$ cat config.mk
export PLATFORM = ihp-sg13g2
export DESIGN_NAME = pipeline_ctrl
export DESIGN_NICKNAME = d
export VERILOG_FILES = /design/src/rtl/pipeline_ctrl.sv
export SDC_FILE = /design/constraint.sdc
export NUM_CORES = 1
export LEC_CHECK = 0
export BUFFER_PORTS_ARGS = -buffer_cell sg13g2_buf_2
export CORE_MARGIN = 22
export CORE_UTILIZATION = 55
export CTS_CLUSTER_SIZE = 4
export DETAILED_ROUTE_END_ITERATION = 6
export PLACE_DENSITY_LB_ADDON = 0.12
export SYNTH_ARGS = -nofsm -noshare
export SYNTH_HDL_FRONTEND = slang
export SYNTH_SLANG_ARGS = --single-unit
$ cat constraint.sdc
create_clock -name clk -period 1.4 [get_ports clk]
set_input_delay 0.14 -clock clk [delete_from_list [all_inputs] [get_ports clk]]
set_output_delay 0.14 -clock clk [all_outputs]
set_load 0.01 [all_outputs]
$ cat src/rtl/pipeline_ctrl.sv
// Central pipeline-control responder for the 5-stage core: arbitrates load-use
// stalls, EX redirects and multi-cycle data-memory waits, and keeps perf counters.
module pipeline_ctrl #(
  parameter int CNT_W       = 32,
  parameter int MEM_TIMEOUT = 256
) (
  input  logic             clk,
  input  logic             rst_n,
  input  logic             load_use_stall,
  input  logic             ex_redirect,
  input  logic             dmem_req,
  input  logic             dmem_ack,
  output logic             pc_en,
  output logic             if_id_en,
  output logic             if_id_flush,
  output logic             id_ex_en,
  output logic             id_ex_flush,
  output logic             ex_mem_en,
  output logic             mem_wb_bubble,
  output logic             mem_timeout,
  output logic [CNT_W-1:0] stall_cycles,
  output logic [CNT_W-1:0] flush_count,
  output logic [1:0]       dbg_state      // 0 = RUN, 1 = MEM_WAIT, 2 = ERR
);

  typedef enum logic [1:0] {
    ST_RUN      = 2'd0,
    ST_MEM_WAIT = 2'd1,
    ST_ERR      = 2'd2
  } state_e;

  localparam int WAIT_W = (MEM_TIMEOUT < 2) ? 1 : $clog2(MEM_TIMEOUT + 1);
  localparam logic [WAIT_W-1:0] WAIT_LIMIT = WAIT_W'(MEM_TIMEOUT);
  localparam logic [WAIT_W-1:0] WAIT_MAX   = '1;
  localparam logic [CNT_W-1:0]  CNT_MAX    = '1;

  state_e             state_q, state_d;
  logic [WAIT_W-1:0]  wait_q, wait_d;
  logic               timeout_q, timeout_d;
  logic [CNT_W-1:0]   stall_q, stall_d;
  logic [CNT_W-1:0]   flush_q, flush_d;

  logic pc_en_c, if_id_en_c, if_id_flush_c, id_ex_en_c, id_ex_flush_c;
  logic ex_mem_en_c, mem_wb_bubble_c;
  logic freeze, apply_run, redirect_taken;

  always_comb begin
    state_d        = state_q;
    wait_d         = wait_q;
    timeout_d      = timeout_q;
    freeze         = 1'b0;
    apply_run      = 1'b0;
    redirect_taken = 1'b0;

    case (state_q)
      ST_RUN: begin
        if (dmem_req && !dmem_ack) begin
          freeze  = 1'b1;
          state_d = ST_MEM_WAIT;
          wait_d  = WAIT_W'(1);
        end else begin
          apply_run = 1'b1;
        end
      end
      ST_MEM_WAIT: begin
        if (!dmem_ack) begin
          freeze = 1'b1;
          if (wait_q != WAIT_MAX) wait_d = wait_q + WAIT_W'(1);
          if (MEM_TIMEOUT != 0 && wait_d >= WAIT_LIMIT) begin
            state_d   = ST_ERR;
            timeout_d = 1'b1;
          end
        end else begin
          // Ack cycle: stalled ID/EX inputs were frozen, so honour them now.
          apply_run = 1'b1;
          state_d   = ST_RUN;
          wait_d    = '0;
        end
      end
      ST_ERR: begin
        freeze    = 1'b1;
        timeout_d = 1'b1;
      end
      default: begin
        freeze  = 1'b1;
        state_d = ST_ERR;
      end
    endcase

    pc_en_c         = 1'b1;
    if_id_en_c      = 1'b1;
    if_id_flush_c   = 1'b0;
    id_ex_en_c      = 1'b1;
    id_ex_flush_c   = 1'b0;
    ex_mem_en_c     = 1'b1;
    mem_wb_bubble_c = 1'b0;

    if (freeze) begin
      pc_en_c         = 1'b0;
      if_id_en_c      = 1'b0;
      id_ex_en_c      = 1'b0;
      ex_mem_en_c     = 1'b0;
      mem_wb_bubble_c = 1'b1;
    end else if (apply_run && ex_redirect) begin
      // Redirect wins over load-use: the instruction in ID is wrong-path.
      if_id_flush_c  = 1'b1;
      id_ex_flush_c  = 1'b1;
      redirect_taken = 1'b1;
    end else if (apply_run && load_use_stall) begin
      pc_en_c       = 1'b0;
      if_id_en_c    = 1'b0;
      id_ex_flush_c = 1'b1;
    end

    if (!rst_n) begin
      pc_en_c         = 1'b0;
      if_id_en_c      = 1'b0;
      if_id_flush_c   = 1'b0;
      id_ex_en_c      = 1'b0;
      id_ex_flush_c   = 1'b0;
      ex_mem_en_c     = 1'b0;
      mem_wb_bubble_c = 1'b1;
    end

    stall_d = stall_q;
    if (!pc_en_c && stall_q != CNT_MAX) stall_d = stall_q + CNT_W'(1);
    flush_d = flush_q;
    if (redirect_taken && flush_q != CNT_MAX) flush_d = flush_q + CNT_W'(1);
  end

  always_ff @(posedge clk or negedge rst_n) begin
    if (!rst_n) begin
      state_q   <= ST_RUN;
      wait_q    <= '0;
      timeout_q <= 1'b0;
      stall_q   <= '0;
      flush_q   <= '0;
    end else begin
      state_q   <= state_d;
      wait_q    <= wait_d;
      timeout_q <= timeout_d;
      stall_q   <= stall_d;
      flush_q   <= flush_d;
    end
  end

  assign pc_en         = pc_en_c;
  assign if_id_en      = if_id_en_c;
  assign if_id_flush   = if_id_flush_c;
  assign id_ex_en      = id_ex_en_c;
  assign id_ex_flush   = id_ex_flush_c;
  assign ex_mem_en     = ex_mem_en_c;
  assign mem_wb_bubble = mem_wb_bubble_c;
  assign mem_timeout   = timeout_q;
  assign stall_cycles  = stall_q;
  assign flush_count   = flush_q;
  assign dbg_state     = state_q;

endmodule

======== Word-level counts from Yosys, hierarchy flattened ========
Cells that the tools add are included.
word-level totals
  bits in registers ....................... 76
  latch bits .............................. 0
  RAM bits ................................ 0
  ROM bits ................................ 0
  input bits .............................. 6
  output and inout port bits .............. 74
  word-level logic and storage cells ...... 66
  memories kept ........................... 0
cells by class
  add/sub/neg operators ................... 3
  $mul .................................... 0
  div/mod/pow operators ................... 0
  order comparisons ....................... 1
  equality and inequality tests ........... 9
  shifts and indexed selects .............. 0
  mux-type cells .......................... 34
  bitwise operators ....................... 1
  reduce and logical (&&, ||, !) cells .... 13
operators by type and width
  operator                                                  number
  adder 32 x 1 -> 32 bit, second input constant             2
  inequality test 32 bit, second input constant             2
  2-to-1 mux 9 bit                                          5
  2-to-1 mux 1 bit                                          21
  case mux 9 bit (2 select lines)                           1
  adder 9 x 1 -> 9 bit, second input constant               1
  greater-or-equal comparator 9 bit, second input constant  1
  inequality test 9 bit, second input constant              1
  2-to-1 mux 2 bit                                          3
  inequality test 2 bit, second input constant              3
  case mux 1 bit (2 select lines)                           3
  case mux 2 bit (3 select lines)                           1
  AND reduction 3 bit                                       2
  logical AND 1 bit                                         5
  nonzero test 2 bit                                        2
  inequality test 3 bit, second input constant              1
  == test 2 x 1 -> 1 bit, second input constant             1
  == test 2 bit, second input constant                      1
  zero test 1 bit                                           2
  zero test 2 bit                                           1
  AND reduction 2 bit                                       1
  NOT 1 bit                                                 1

======== Logic depth before layout (Yosys ltp) ========
Gate-level depths: netlist (run 1).
  word-level depth ........................ 11
  mapped depth ............................ 8
  depth with buffers taken out ............ 5

======== Worst setup path before layout (run 1) ========
OpenSTA, ideal clock, no wires.
  path kind ............................... reg-to-reg
  start ................................... register stall_q[2], in the netlist stall_cycles[2]
  end ..................................... register stall_q[28], in the netlist stall_cycles[28]
  setup time .............................. 124 ps
  arrival ................................. 1217 ps
  required time ........................... 1276 ps
  path slack .............................. 58 ps
  cell stages (with the launch flop) ...... 7
  path buffers ............................ 1
  period minus slack after synthesis ...... 1342 ps
  path through ............................ dfrbpq_1 and4_2 nand4_1 buf_4 nor4_2 and3_1 xor2_1
on the way
  cells in the longest elaborated chain, start to end .. 2
  elaborated cells between the ends (all ways) .. 3
  those cells by class .................... add/sub: 1; eq/ne: 1; reduce/logical: 1
RTL lines
  item                                                            line  text
  from (decl)                                                     40    logic [CNT_W-1:0] stall_q, stall_d;
  from (signal assigned)                                          142   stall_q <= stall_d;
  branches (longest 2 deep; another with adder 32 x 1 -> 32 bit)  -
Parallel ways; which one is timed is not known.
A chain may end at the register's enable or synchronous reset.

======== Final worst setup path (run 1) ========
  start ................................... register flush_q[6], in the netlist flush_count[6]
  end ..................................... register flush_q[23], in the netlist flush_count[23]
on the way
  cells in the longest elaborated chain, start to end .. 2
  elaborated cells between the ends (all ways) .. 3
  those cells by class .................... add/sub: 1; eq/ne: 1; reduce/logical: 1
RTL lines
  item                                                            line  text
  from (decl)                                                     41    logic [CNT_W-1:0] flush_q, flush_d;
  from (signal assigned)                                          143   flush_q <= flush_d;
  branches (longest 2 deep; another with adder 32 x 1 -> 32 bit)  -
Parallel ways; which one is timed is not known.

==> summary.txt, run 1 <==
================================================================================
Status                                                              complete, but fails checks
Failing checks                                                      fanout limit
Peak Freq                                                                752 MHz
Clock buffer count from CTS                                                   17
Final number of hold-violating endpoints                                       0
Die Span X                                                                156 um
Deepest level of the CTS H-tree                                                4
Routed vias/inst                                                            5.90
GRT Util Overall                                                           7.38%
Worst Setup End Kind                                                        flop
Number of storage elements in the synthesis netlist                           76
Top flip-flop cell by instance count after synthesis                sg13g2_dfrbpq_1
Initial core utilization                                                   56.2%
Peak ir drop on the vdd network                                         10000 uV
Mux contribution to synthesized area                                       1.32%
Count of inserted antenna diode cells                                          0
Clock tree from TritonCTS                                                   done
Number of global-route vias before repair                                   3152
Internal Dissipation                                                     4410 uW
Largest driver fanout on the critical path                                     6
Placed insts                                                                 490
Count of pins over their slew limit                                            0
Global-route wire length before repair                                  20100 um
Sequential cell area fraction in the yosys report                          54.3%
Number of iterations in the first detailed-routing pass                        4
Setup CP Type                                                       flop to flop
Post-Synthesis Cells                                                         374
Worst Slack Setup Final                                                0.0705 ns
Area grow syn2layout                                                       22.4%
Accumulated negative setup slack                                            0 ns
Maximum number of pins on one net before global-route repair                  17
Syn. warnings                                                                  1
Clock power share                                                          26.1%
Tapcells                                                                       0
Data arrival time of the critical path                                   1.54 ns
Area enclosed by the die boundary                                   0.0242 sq mm
Buf+Inv Stages, Crit Path                                                      3
Endpoint required time on the critical path                              1.61 ns
Total vias in the final route                                               3074
Cells along the critical path                                       nand4_1 > buf_2 > nor4_2 > buf_1 > nand4_1 > buf_2 > nor3_1 > xor2_1
Fraction of power consumed by sequential logic                             61.8%
Max-fanout violation count                                                     1
Kind of cell adding the most delay to the critical path             simple AND/OR/NAND/NOR gates
Reg clk slew, reported paths                                             0.03 ns
Max-capacitance violation count                                                0
Final count of negative-setup-slack endpoints                                  0
Number of input and output port buffers inserted                              79
Worst relative slew slack                                                  87.4%
Core area                                                           0.0122 sq mm
Crit path largest cell delay                                             0.22 ns
Complex-gate fraction of the synthesized area                              4.79%
Final GP Congestion                                                        0.513
Type of the worst min-delay path                                    input port to flop
Minimum clock period after layout                                        1.33 ns
Clock sinks                                                                   76
Dominant combinational cell family by area after synthesis          simple AND/OR/NAND/NOR gates
Die extent in y                                                           156 um
Final antenna-violating net count                                              0
Number of placement rows                                                      29
Sort of element at the start of the critical path                           flop
Switching power                                                          1020 uW
Final Net Count                                                              525
Insertion delay of the later-clocked pin in the worst-skew pair          0.33 ns
Switching share of power                                                   18.8%
Average cell area after synthesis                                     18.3 sq um
Post-synthesis xor/xnor area fraction                                      11.2%
Final clock skew                                                      0.00360 ns
Routed WL per cell                                                       24.2 um
Share of post-route cells with drive strength above 1                      22.1%
Static leakage                                                          0.289 uW
Root buffer selected by CTS                                         sg13g2_buf_4
Post-Syn Nets                                                                380
Post-synthesis instance area                                        0.00685 sq mm
Initial DRC count                                                            165
Fraction of power consumed by combinational cells                          12.1%
Number of buffers on the longest clock path                                    2
Worst slack, placed                                                   -0.0203 ns
Worst-margin pin slew                                                   0.317 ns
Post-layout instance count excluding filler cells                            521
HPWL Detailed                                                            9870 um
Power density over cell area                                         647 mW/mm^2
Synthesized-area fraction occupied by and/or/nand/nor cells                25.4%
Slowest cell on the critical path                                   sg13g2_dfrbpq_1
Period Utilization, post-route                                             95.0%
Drt drc                                                                        0
Number of antenna violations at the first check in global routing              0
Wire length after detailed routing                                      12600 um
Number of different library cells in the post-synthesis netlist               32
Residual overflow from global routing                                          0
Ports                                                                         80
================================================================================
## per-layer routing
metal	global-route usage [%]	wire, um	up-vias
Metal1	-	-	1667
Metal2	19.2	6960	1378
Metal3	11.3	5510	29
Metal4	0	124	0
Metal5	0	0	-
## placed cells by master (no fill, tap or decap), drive strengths merged
master  synthesis  routed
xnor2          39      39
a22oi           1       1
or3             3       3
nor2b           1       1
a21o            6       6
nand4          21      21
buf            10     153
and3            5       5
nor4           14      14
mux2            5       5
nand3b          9       9
and2           18      18
inv            21      25
nand2b          9       9
and4            8       8
dfrbpq         76      76
nand3          21      21
a21oi          14      14
or4             5       5
nand2          29      29
a221oi          1       1
nor2           16      16
o21ai          11      11
nor3           15      15
or2             2       2
xor2           14      14
## cells in the mapped netlist, drive strengths merged (3+ instances only)
master / n / share of area, %
or4: 5 / 1.1
xor2: 14 / 3.0
nor2: 16 / 1.7
nand3: 21 / 2.8
buf: 10 / 1.3
inv: 21 / 1.7
a21o: 6 / 1.1
mux2: 5 / 1.3
nand2: 29 / 3.1
or3: 3 / 0.56
nor4: 14 / 2.4
nand3b: 9 / 1.7
and4: 8 / 1.7
and3: 5 / 0.93
o21ai: 11 / 1.5
nand2b: 9 / 1.2
nor3: 15 / 2.2
dfrbpq: 76 / 54
and2: 18 / 2.4
a21oi: 14 / 1.9
nand4: 21 / 3.3
xnor2: 39 / 8.3
## cell type report
class / count / area, sq um
clock buffer: 17 / 392
clock inverter: 4 / 21.8
fill: 579 / 3820
inverter: 21 / 114
multi-input combinational: 267 / 2980
sequential: 76 / 3720
timing repair buffer: 136 / 1160
## sequential cells by signal, indices dropped and copies added, names as in the netlist
name	cells
dbg_state	2
flush_count	32
mem_timeout	1
wait_q	9
stall_cycles	32
## path summary, 6_finish.rpt
| kind | start | end | slack (ns) | cells after the start |
|---|---|---|---|---|
| max in group asynchronous | rst_n | stall_cycles[25] | 0.63 | 4 |
| worst min-delay path | dmem_ack | dbg_state[0] | 0.04 | 3 |
| worst max-delay path | flush_count[6] | flush_count[23] | 0.07 | 8 |
| worst min register to register | flush_count[26] | flush_count[26] | 0.29 | 1 |
| min in group asynchronous | rst_n | flush_count[9] | 0.19 | 2 |
| worst max register to register | flush_count[6] | flush_count[23] | 0.07 | 8 |
## metrics by stage
stage	util (%)	area (sq um)	power (uW)	hold WS [ns]
after global routing	68.7	8390	5650	0.0245
after floorplan	-	6850	3680	0.237
after CTS	67.8	8270	5470	0.0265
final	68.7	8390	5430	0.0360
after detailed placement	64.2	7830	4040	0.275
after global placement	64.2	7830	4020	0.272
## power groups by stage
stage	clock, uW	combinational [uW]	sequential [uW]
2_1_floorplan	0	243	3430
3_3_place_gp	0	642	3380
3_5_place_dp	0	652	3380
4_1_cts	1440	668	3360
5_1_grt	1530	740	3380
6_report	1420	656	3360
## kinds of logic after synthesis
logic type / after synthesis
muxes: 5
AOI/OAI and AO/OA: 33
buffers and inverters: 31
xor gates and xnor gates: 53
and+or+nand+nor: 176
DFF: 76
## worst register-to-register path, stage by stage (launching register included)
cell and delay, ns:
sg13g2_dfrbpq_1 0.22, sg13g2_nand4_1 0.11, sg13g2_buf_2 0.11, sg13g2_nor4_2 0.13
sg13g2_buf_1 0.13, sg13g2_nand4_1 0.13, sg13g2_buf_2 0.14, sg13g2_nor3_1 0.12
sg13g2_xor2_1 0.12
## timing repair
item | CTS | global route
hold buffers | 0 | 0
pin swaps | 1 | 12
hold endpoints to repair | 0 | 0
gates resized for setup | 1 | 8
setup buffers | 2 | 9
setup endpoints to repair | 4 | 36
Power figures use the tool's default switching activity.
==> run 2, diff against run 1 <==
- ABC_AREA: default -> 1
- CORE_UTILIZATION: 55 -> 57
==> run 2 against run 1 <==
Compared with the run above:
- hold slack improved by 0.062 ns
- synthesized area increased by 11%
- highest routed layer is now Metal5
- sequential share of layout area shrank 12 points
- maximum frequency shrank 53%
- the run ends with fanout limit, setup timing unresolved
- cell count grew 69%
- largest cell class unchanged
- sequential cell count unchanged
- total power down 16%
- final area increased by 37%
- critical endpoint is now flush_count[1]
- clock power up 13%
- first-iteration DRC count is 140% higher
- critical path type unchanged
- routed wire length is 82% higher
- global-route usage increased by 4.4 points
==> summary.txt, run 2 <==
=====================================================================================
Path depth of the worst reg2reg path                                               26
Mux contribution to synthesized area                                               0%
Biggest area contributors in the synthesized netlist                     sg13g2_dfrbpq_1 49%, sg13g2_nand2_1 11%, sg13g2_xnor2_1 7.3%, sg13g2_nand3_1 5.7%, sg13g2_inv_1 4.1%
Most frequent cells after synthesis                                      118 x sg13g2_nand2_1, 76 x sg13g2_dfrbpq_1, 57 x sg13g2_inv_1
Post-synthesis instance area                                             0.00761 sq mm
Number of iterations in the first detailed-routing pass                             5
Number of placement rows                                                           30
Wire length after detailed routing                                           22900 um
Hold depth                                                                          4
Count of inserted antenna diode cells                                               0
RSZ-0062 raised after global routing                                              yes
Insertion delay of the later-clocked pin in the worst-skew pair               0.34 ns
Most frequent cells in the layout                                        251 x sg13g2_buf_1, 101 x sg13g2_buf_2, 69 x sg13g2_nand2_2, 69 x sg13g2_dfrbpq_1, 60 x sg13g2_inv_1
Final antenna-violating net count                                                   0
Residual overflow from global routing                                               0
Number of global-route vias before repair                                        4931
Post-synthesis xor/xnor area fraction                                           9.54%
Final clock skew                                                           0.00819 ns
Final total power                                                             4550 uW
Drt drc                                                                             0
Ports                                                                              80
Post-synth top area share                                                       49.0%
Worst-margin pin slew                                                        0.284 ns
HPWL Detailed                                                                12000 um
Tapcells                                                                            0
Routed vias/inst                                                                 5.92
Worst relative slew slack                                                       88.7%
Die extent in y                                                                160 um
Max-capacitance violation count                                                     0
Clock buffer count from CTS                                                        17
Global routing Metal4 resource utilization                                      2.36%
Final Net Count                                                                   874
Cell with the most instances after synthesis                             sg13g2_nand2_1
Worst hold endpoint                                                      dbg_state[0]
Kind of cell adding the most delay to the critical path                  simple AND/OR/NAND/NOR gates
Number of storage elements in the synthesis netlist                                76
Global-route Metal3 utilization                                                 14.7%
Layer with the highest usage after global routing                              Metal2
Synthesized-area fraction occupied by and/or/nand/nor cells                     29.8%
Final GP Congestion                                                             0.512
Power density over cell area                                              397 mW/mm^2
Root buffer selected by CTS                                              sg13g2_buf_4
Area grow syn2layout                                                            50.6%
Biggest area consumer among synthesized cells                            sg13g2_dfrbpq_1
Hold Path Origin                                                             dmem_ack
Static leakage                                                               0.204 uW
Post-Syn Nets                                                                     510
Count of pins over their slew limit                                                 0
Data arrival time of the critical path                                        3.02 ns
Core area                                                                0.0131 sq mm
Largest driver fanout on the critical path                                          5
Peak Freq                                                                     357 MHz
Area enclosed by the die boundary                                        0.0254 sq mm
Period Utilization, post-route                                                   200%
GRT Util Overall                                                                11.8%
Logic depth of the worst path, buffers included                                    26
Most common cell on crit path                                            sg13g2_nand2_2
R2r startpoint                                                           flush_count[0]
Initial DRC count                                                                 390
Initial core utilization                                                        58.2%
Deepest level of the CTS H-tree                                                     4
Post-layout instance count excluding filler cells                                 881
Die Span X                                                                     160 um
Share of post-route cells with drive strength above 1                           29.3%
Status                                                                   complete, but fails checks
Metal2 Track Usage GR                                                           32.5%
Dominant combinational cell family by area after synthesis               simple AND/OR/NAND/NOR gates
Slowest cell on the critical path                                        sg13g2_dfrbpq_2
Final count of negative-setup-slack endpoints                                      64
Failing checks                                                           fanout limit, setup timing
Sort of element at the start of the critical path                                flop
Max-fanout violation count                                                          1
Sequential cell area fraction in the yosys report                               49.0%
Top flip-flop cell by instance count after synthesis                     sg13g2_dfrbpq_1
Crit path largest cell delay                                                  0.20 ns
Number of different library cells in the post-synthesis netlist                    24
Post-Route Hold Slack                                                       0.0980 ns
Complex-gate fraction of the synthesized area                                   4.60%
Peak ir drop on the vdd network                                               9690 uV
Most frequent standard cell in the layout excluding fill and tap cells   sg13g2_buf_1
Number of antenna violations at the first check in global routing                   0
Average cell area after synthesis                                          15.1 sq um
Type of the worst min-delay path                                         input port to flop
Minimum clock period after layout                                             2.80 ns
Routed WL per cell                                                            26.0 um
Number of input and output port buffers inserted                                   79
Buf+Inv Stages, Crit Path                                                           6
Worst Setup End Kind                                                             flop
Clock sinks                                                                        76
Placed insts                                                                      694
Setup CP Type                                                            flop to flop
Worst Slack Setup Final                                                      -1.40 ns
Final number of hold-violating endpoints                                            0
Source of the critical timing path                                       flush_count[0]
Global-route wire length before repair                                       34000 um
Destination of the worst register-to-register timing path                flush_count[1]
Post-Synthesis Cells                                                              504
Endpoint required time on the critical path                                   1.62 ns
Slack of the worst reg-to-reg path                                           -1.40 ns
Reg clk slew, reported paths                                                  0.03 ns
Clock tree from TritonCTS                                                        done
Total vias in the final route                                                    5212
Number of buffers on the longest clock path                                         2
Final standard cell utilization of the core                                     87.7%
Maximum number of pins on one net before global-route repair                       17
Syn. warnings                                                                       1
=====================================================================================
==> run 2: changes by cell type after synthesis, moves of 6 or more <==
cell             change
sg13g2_nand2_1      +90
sg13g2_nand3_1      +27
sg13g2_nor2_1       +11
sg13g2_nand2b_1      -6
sg13g2_nor2b_1      +13
sg13g2_nor4_1       -12
sg13g2_and2_1       -18
sg13g2_nand3b_1      -9
sg13g2_inv_1        +36
sg13g2_and4_1        -7
==> run 2: report_power, final <==
part           switching [uW]  internal [uW]  total [uW]
clock network             648            958        1610
logic                    44.3           19.1        63.5
registers                1.92           2870        2880
==> run 2: routing by layer <==
layer   routed length (um)  part of all wire, %  up-vias
Metal3                8270                   36      417
Metal5                  54                 0.24        -
Metal1                   -                    -     2422
Metal2               11700                   51     2363
Metal4                2860                   13       10
==> run 2: cell families after synthesis <==
group | count (synthesis)
simple gates | 266
flops | 76
buf+inv | 76
xor+xnor | 50
compound gates | 36
==> run 2: timing repair <==
action / 4_1_cts / 5_1_grt
setup endpoints to repair: 66 / 79
hold endpoints to repair: 0 / 0
pin swaps: 14 / 32
setup buffers: 148 / 29
hold buffers: 0 / 0
resized for setup: 50 / 44
==> run 2: per-stage QoR <==
step | setup WS (ns) | TNS, ns | area (sq um)
after CTS | -0.849 | -50.42 | 11200
after detailed placement | -0.966 | -53.87 | 9330
after global placement | -0.932 | -49.77 | 9330
after global routing | -1.53 | -86.36 | 11500
after floorplan | -0.904 | -53.54 | 7810
final | -1.40 | -77.79 | 11500
==> run 2: area by class of cell <==
type | instances | area (sq um)
Timing Repair Buffer | 364 | 3190
Inverter | 57 | 312
Fill cell | 421 | 1610
Clock inverter | 4 | 21.8
Sequential cell | 76 | 3740
Multi-Input combinational cell | 352 | 3720
Clock buffer | 28 | 472
==> run 2: worst reg2reg max path, delay by kind of cell (launching register included) <==
family	cells	stage delay, ns
flip-flops	1	0.20
AND/OR/NAND/NOR	20	1.84
buffers and inverters	6	0.64
==> run 2: how the worst max path moves through the flow <==
stage	end	slack [ns]
floorplan	flush_count[0]	-0.90
global placement	flush_count[25]	-0.93
detailed placement	flush_count[21]	-0.97
CTS	flush_count[4]	-0.85
global route	flush_count[0]	-1.53
finish	flush_count[1]	-1.40
==> run 3, diff against run 2 <==
- CAP_MARGIN: default -> 30
- SETUP_SLACK_MARGIN: default -> 0.02
==> run 3 against run 2 <==
Compared with the run above:
- the run still ends with fanout limit, setup timing unresolved
- sequential cell count did not move
- non-clock buffer count did not move
- setup slack did not move
- global-route usage did not move
- via count did not move
- sequential share of layout area did not move
- final area did not move
- largest cell class unchanged
- largest power group unchanged
==> summary.txt, run 3 (synthesized netlist as in run 2, its figures left out) <==
=====================================================================================
HPWL Detailed                                                                12000 um
Die extent in y                                                                160 um
Deepest level of the CTS H-tree                                                     4
Setup CP Type                                                            flop to flop
Clock tree from TritonCTS                                                        done
Die Span X                                                                     160 um
Max-capacitance violation count                                                     0
Final antenna-violating net count                                                   0
Buf+Inv Stages, Crit Path                                                           6
Final total power                                                             4550 uW
Peak Freq                                                                     357 MHz
Wire length on Metal2                                                        11700 um
Drt drc                                                                             0
Endpoint required time on the critical path                                   1.62 ns
Internal Dissipation                                                          3850 uW
Number of global-route vias before repair                                        4931
Most common cell on crit path                                            sg13g2_nand2_2
Area occupied by multi-input gates                                       0.00372 sq mm
Switching share of power                                                        15.3%
Worst Setup End Kind                                                             flop
Final number of hold-violating endpoints                                            0
Peak ir drop on the vdd network                                               9690 uV
Clock power share                                                               35.3%
Detailed-routed wire length on Metal3                                         8270 um
Most frequent cells in the layout                                        251 x sg13g2_buf_1, 101 x sg13g2_buf_2, 69 x sg13g2_nand2_2, 69 x sg13g2_dfrbpq_1, 60 x sg13g2_inv_1
Kind of cell adding the most delay to the critical path                  simple AND/OR/NAND/NOR gates
Minimum clock period after layout                                             2.80 ns
Static leakage                                                               0.204 uW
Count of pins over their slew limit                                                 0
Share of post-route cells with drive strength above 1                           29.3%
Wire length after detailed routing                                           22900 um
Fraction of power consumed by sequential logic                                  63.3%
Core area                                                                0.0131 sq mm
Sort of element at the start of the critical path                                flop
RSZ-0062 raised after global routing                                              yes
Final Net Count                                                                   874
Clock buffer count from CTS                                                        17
Final count of negative-setup-slack endpoints                                      64
Final GP Congestion                                                             0.512
Status                                                                   complete, but fails checks
Worst-margin pin slew                                                        0.284 ns
Routed WL per cell                                                            26.0 um
Area grow syn2layout                                                            50.6%
Crit path largest cell delay                                                  0.20 ns
Metal4 routed WL                                                              2860 um
Power density over cell area                                              397 mW/mm^2
Top routing layer in use                                                       Metal5
Worst Slack Setup Final                                                      -1.40 ns
Fraction of power consumed by combinational cells                                1.4%
Count of inserted antenna diode cells                                               0
Initial core utilization                                                        58.2%
Residual overflow from global routing                                               0
Tapcells                                                                            0
Failing checks                                                           fanout limit, setup timing
Period Utilization, post-route                                                   200%
Area used by sequential logic in the layout                              0.00374 sq mm
Max-fanout violation count                                                          1
Number of iterations in the first detailed-routing pass                             5
Largest driver fanout on the critical path                                          5
Ports                                                                              80
Type of the worst min-delay path                                         input port to flop
Root buffer selected by CTS                                              sg13g2_buf_4
Number of placement rows                                                           30
Accumulated negative setup slack                                            -77.79 ns
Global-route wire length before repair                                       34000 um
Insertion delay of the later-clocked pin in the worst-skew pair               0.34 ns
Total vias in the final route                                                    5212
Data arrival time of the critical path                                        3.02 ns
GRT Util Overall                                                                11.8%
Area enclosed by the die boundary                                        0.0254 sq mm
Number of input and output port buffers inserted                                   79
Clock sinks                                                                        76
Final clock skew                                                           0.00819 ns
Slowest cell on the critical path                                        sg13g2_dfrbpq_2
Number of antenna violations at the first check in global routing                   0
Number of buffers on the longest clock path                                         2
Filler Cell Count                                                                 421
Switching power                                                                694 uW
Most frequent standard cell in the layout excluding fill and tap cells   sg13g2_buf_1
Maximum number of pins on one net before global-route repair                       17
Reg clk slew, reported paths                                                  0.03 ns
Routed vias/inst                                                                 5.92
Initial DRC count                                                                 390
Worst relative slew slack                                                       88.7%
=====================================================================================
-- run 3: cell counts in the layout (fill, tap and decap cells not counted) --
No cell type changed its count.
-- run 3: cell type report --
class	count	share of cell area, %
flip-flops and latches	76	32.6
multi-input cells	352	32.5
repair buffers	364	27.9
clock buffers	28	4.12
inverters	57	2.72
clock inverters	4	0.190
-- run 3: per-stage QoR --
stage / cell area [sq um] / cells / utilization, % / hold slack (ns) / setup WS [ns]
after floorplan: 7810 / 504 / - / 0.237 / -0.904
after global placement: 9330 / 694 / 71.4 / 0.285 / -0.932
after detailed placement: 9330 / 694 / 71.4 / 0.293 / -0.966
after CTS: 11200 / 871 / 85.4 / 0.0811 / -0.849
after global routing: 11500 / 881 / 87.7 / 0.0976 / -1.53
final: 11500 / 881 / 87.7 / 0.0980 / -1.40
-- run 3: path summary, 6_finish.rpt --
path,cells after the start,from,slack (ns),to
min,4,dmem_ack,0.1,dbg_state[0]
max in group asynchronous,4,rst_n,0.64,flush_count[8]
max reg2reg,26,flush_count[0],-1.40,flush_count[1]
min reg2reg,1,stall_cycles[19],0.30,stall_cycles[19]
min in group asynchronous,2,rst_n,0.21,stall_cycles[29]
max,26,flush_count[0],-1.40,flush_count[1]
-- run 3: power groups by stage --
stage | sequential [uW] | combinational [uW] | clock (uW)
floorplan | 2910 | 12.9 | 0
global placement | 2910 | 59.0 | 0
detailed placement | 2910 | 61.5 | 0
CTS | 2880 | 62.0 | 1600
global route | 2870 | 69.4 | 1710
finish | 2880 | 63.5 | 1610
-- run 3: tightest hold or removal path, cell delays in order --
cell and delay [ns]:
sg13g2_buf_2 0.06, sg13g2_nor3_1 0.08, sg13g2_nand3_1 0.06, sg13g2_o21ai_1 0.05
-- run 3: what timing repair did --
item | in CTS | in global routing
gates cloned | 0 | 0
setup buffers | 148 | 29
endpoints found under the setup margin | 66 | 80
hold buffers | 0 | 0
gates resized for setup | 50 | 44
pin swaps | 14 | 32
-- run 3: layer usage --
| layer | GRT usage [%] | up-vias |
|---|---|---|
| Metal5 | 0 | - |
| Metal4 | 2.36 | 10 |
| Metal3 | 14.7 | 417 |
| Metal2 | 32.5 | 2363 |
| Metal1 | - | 2422 |
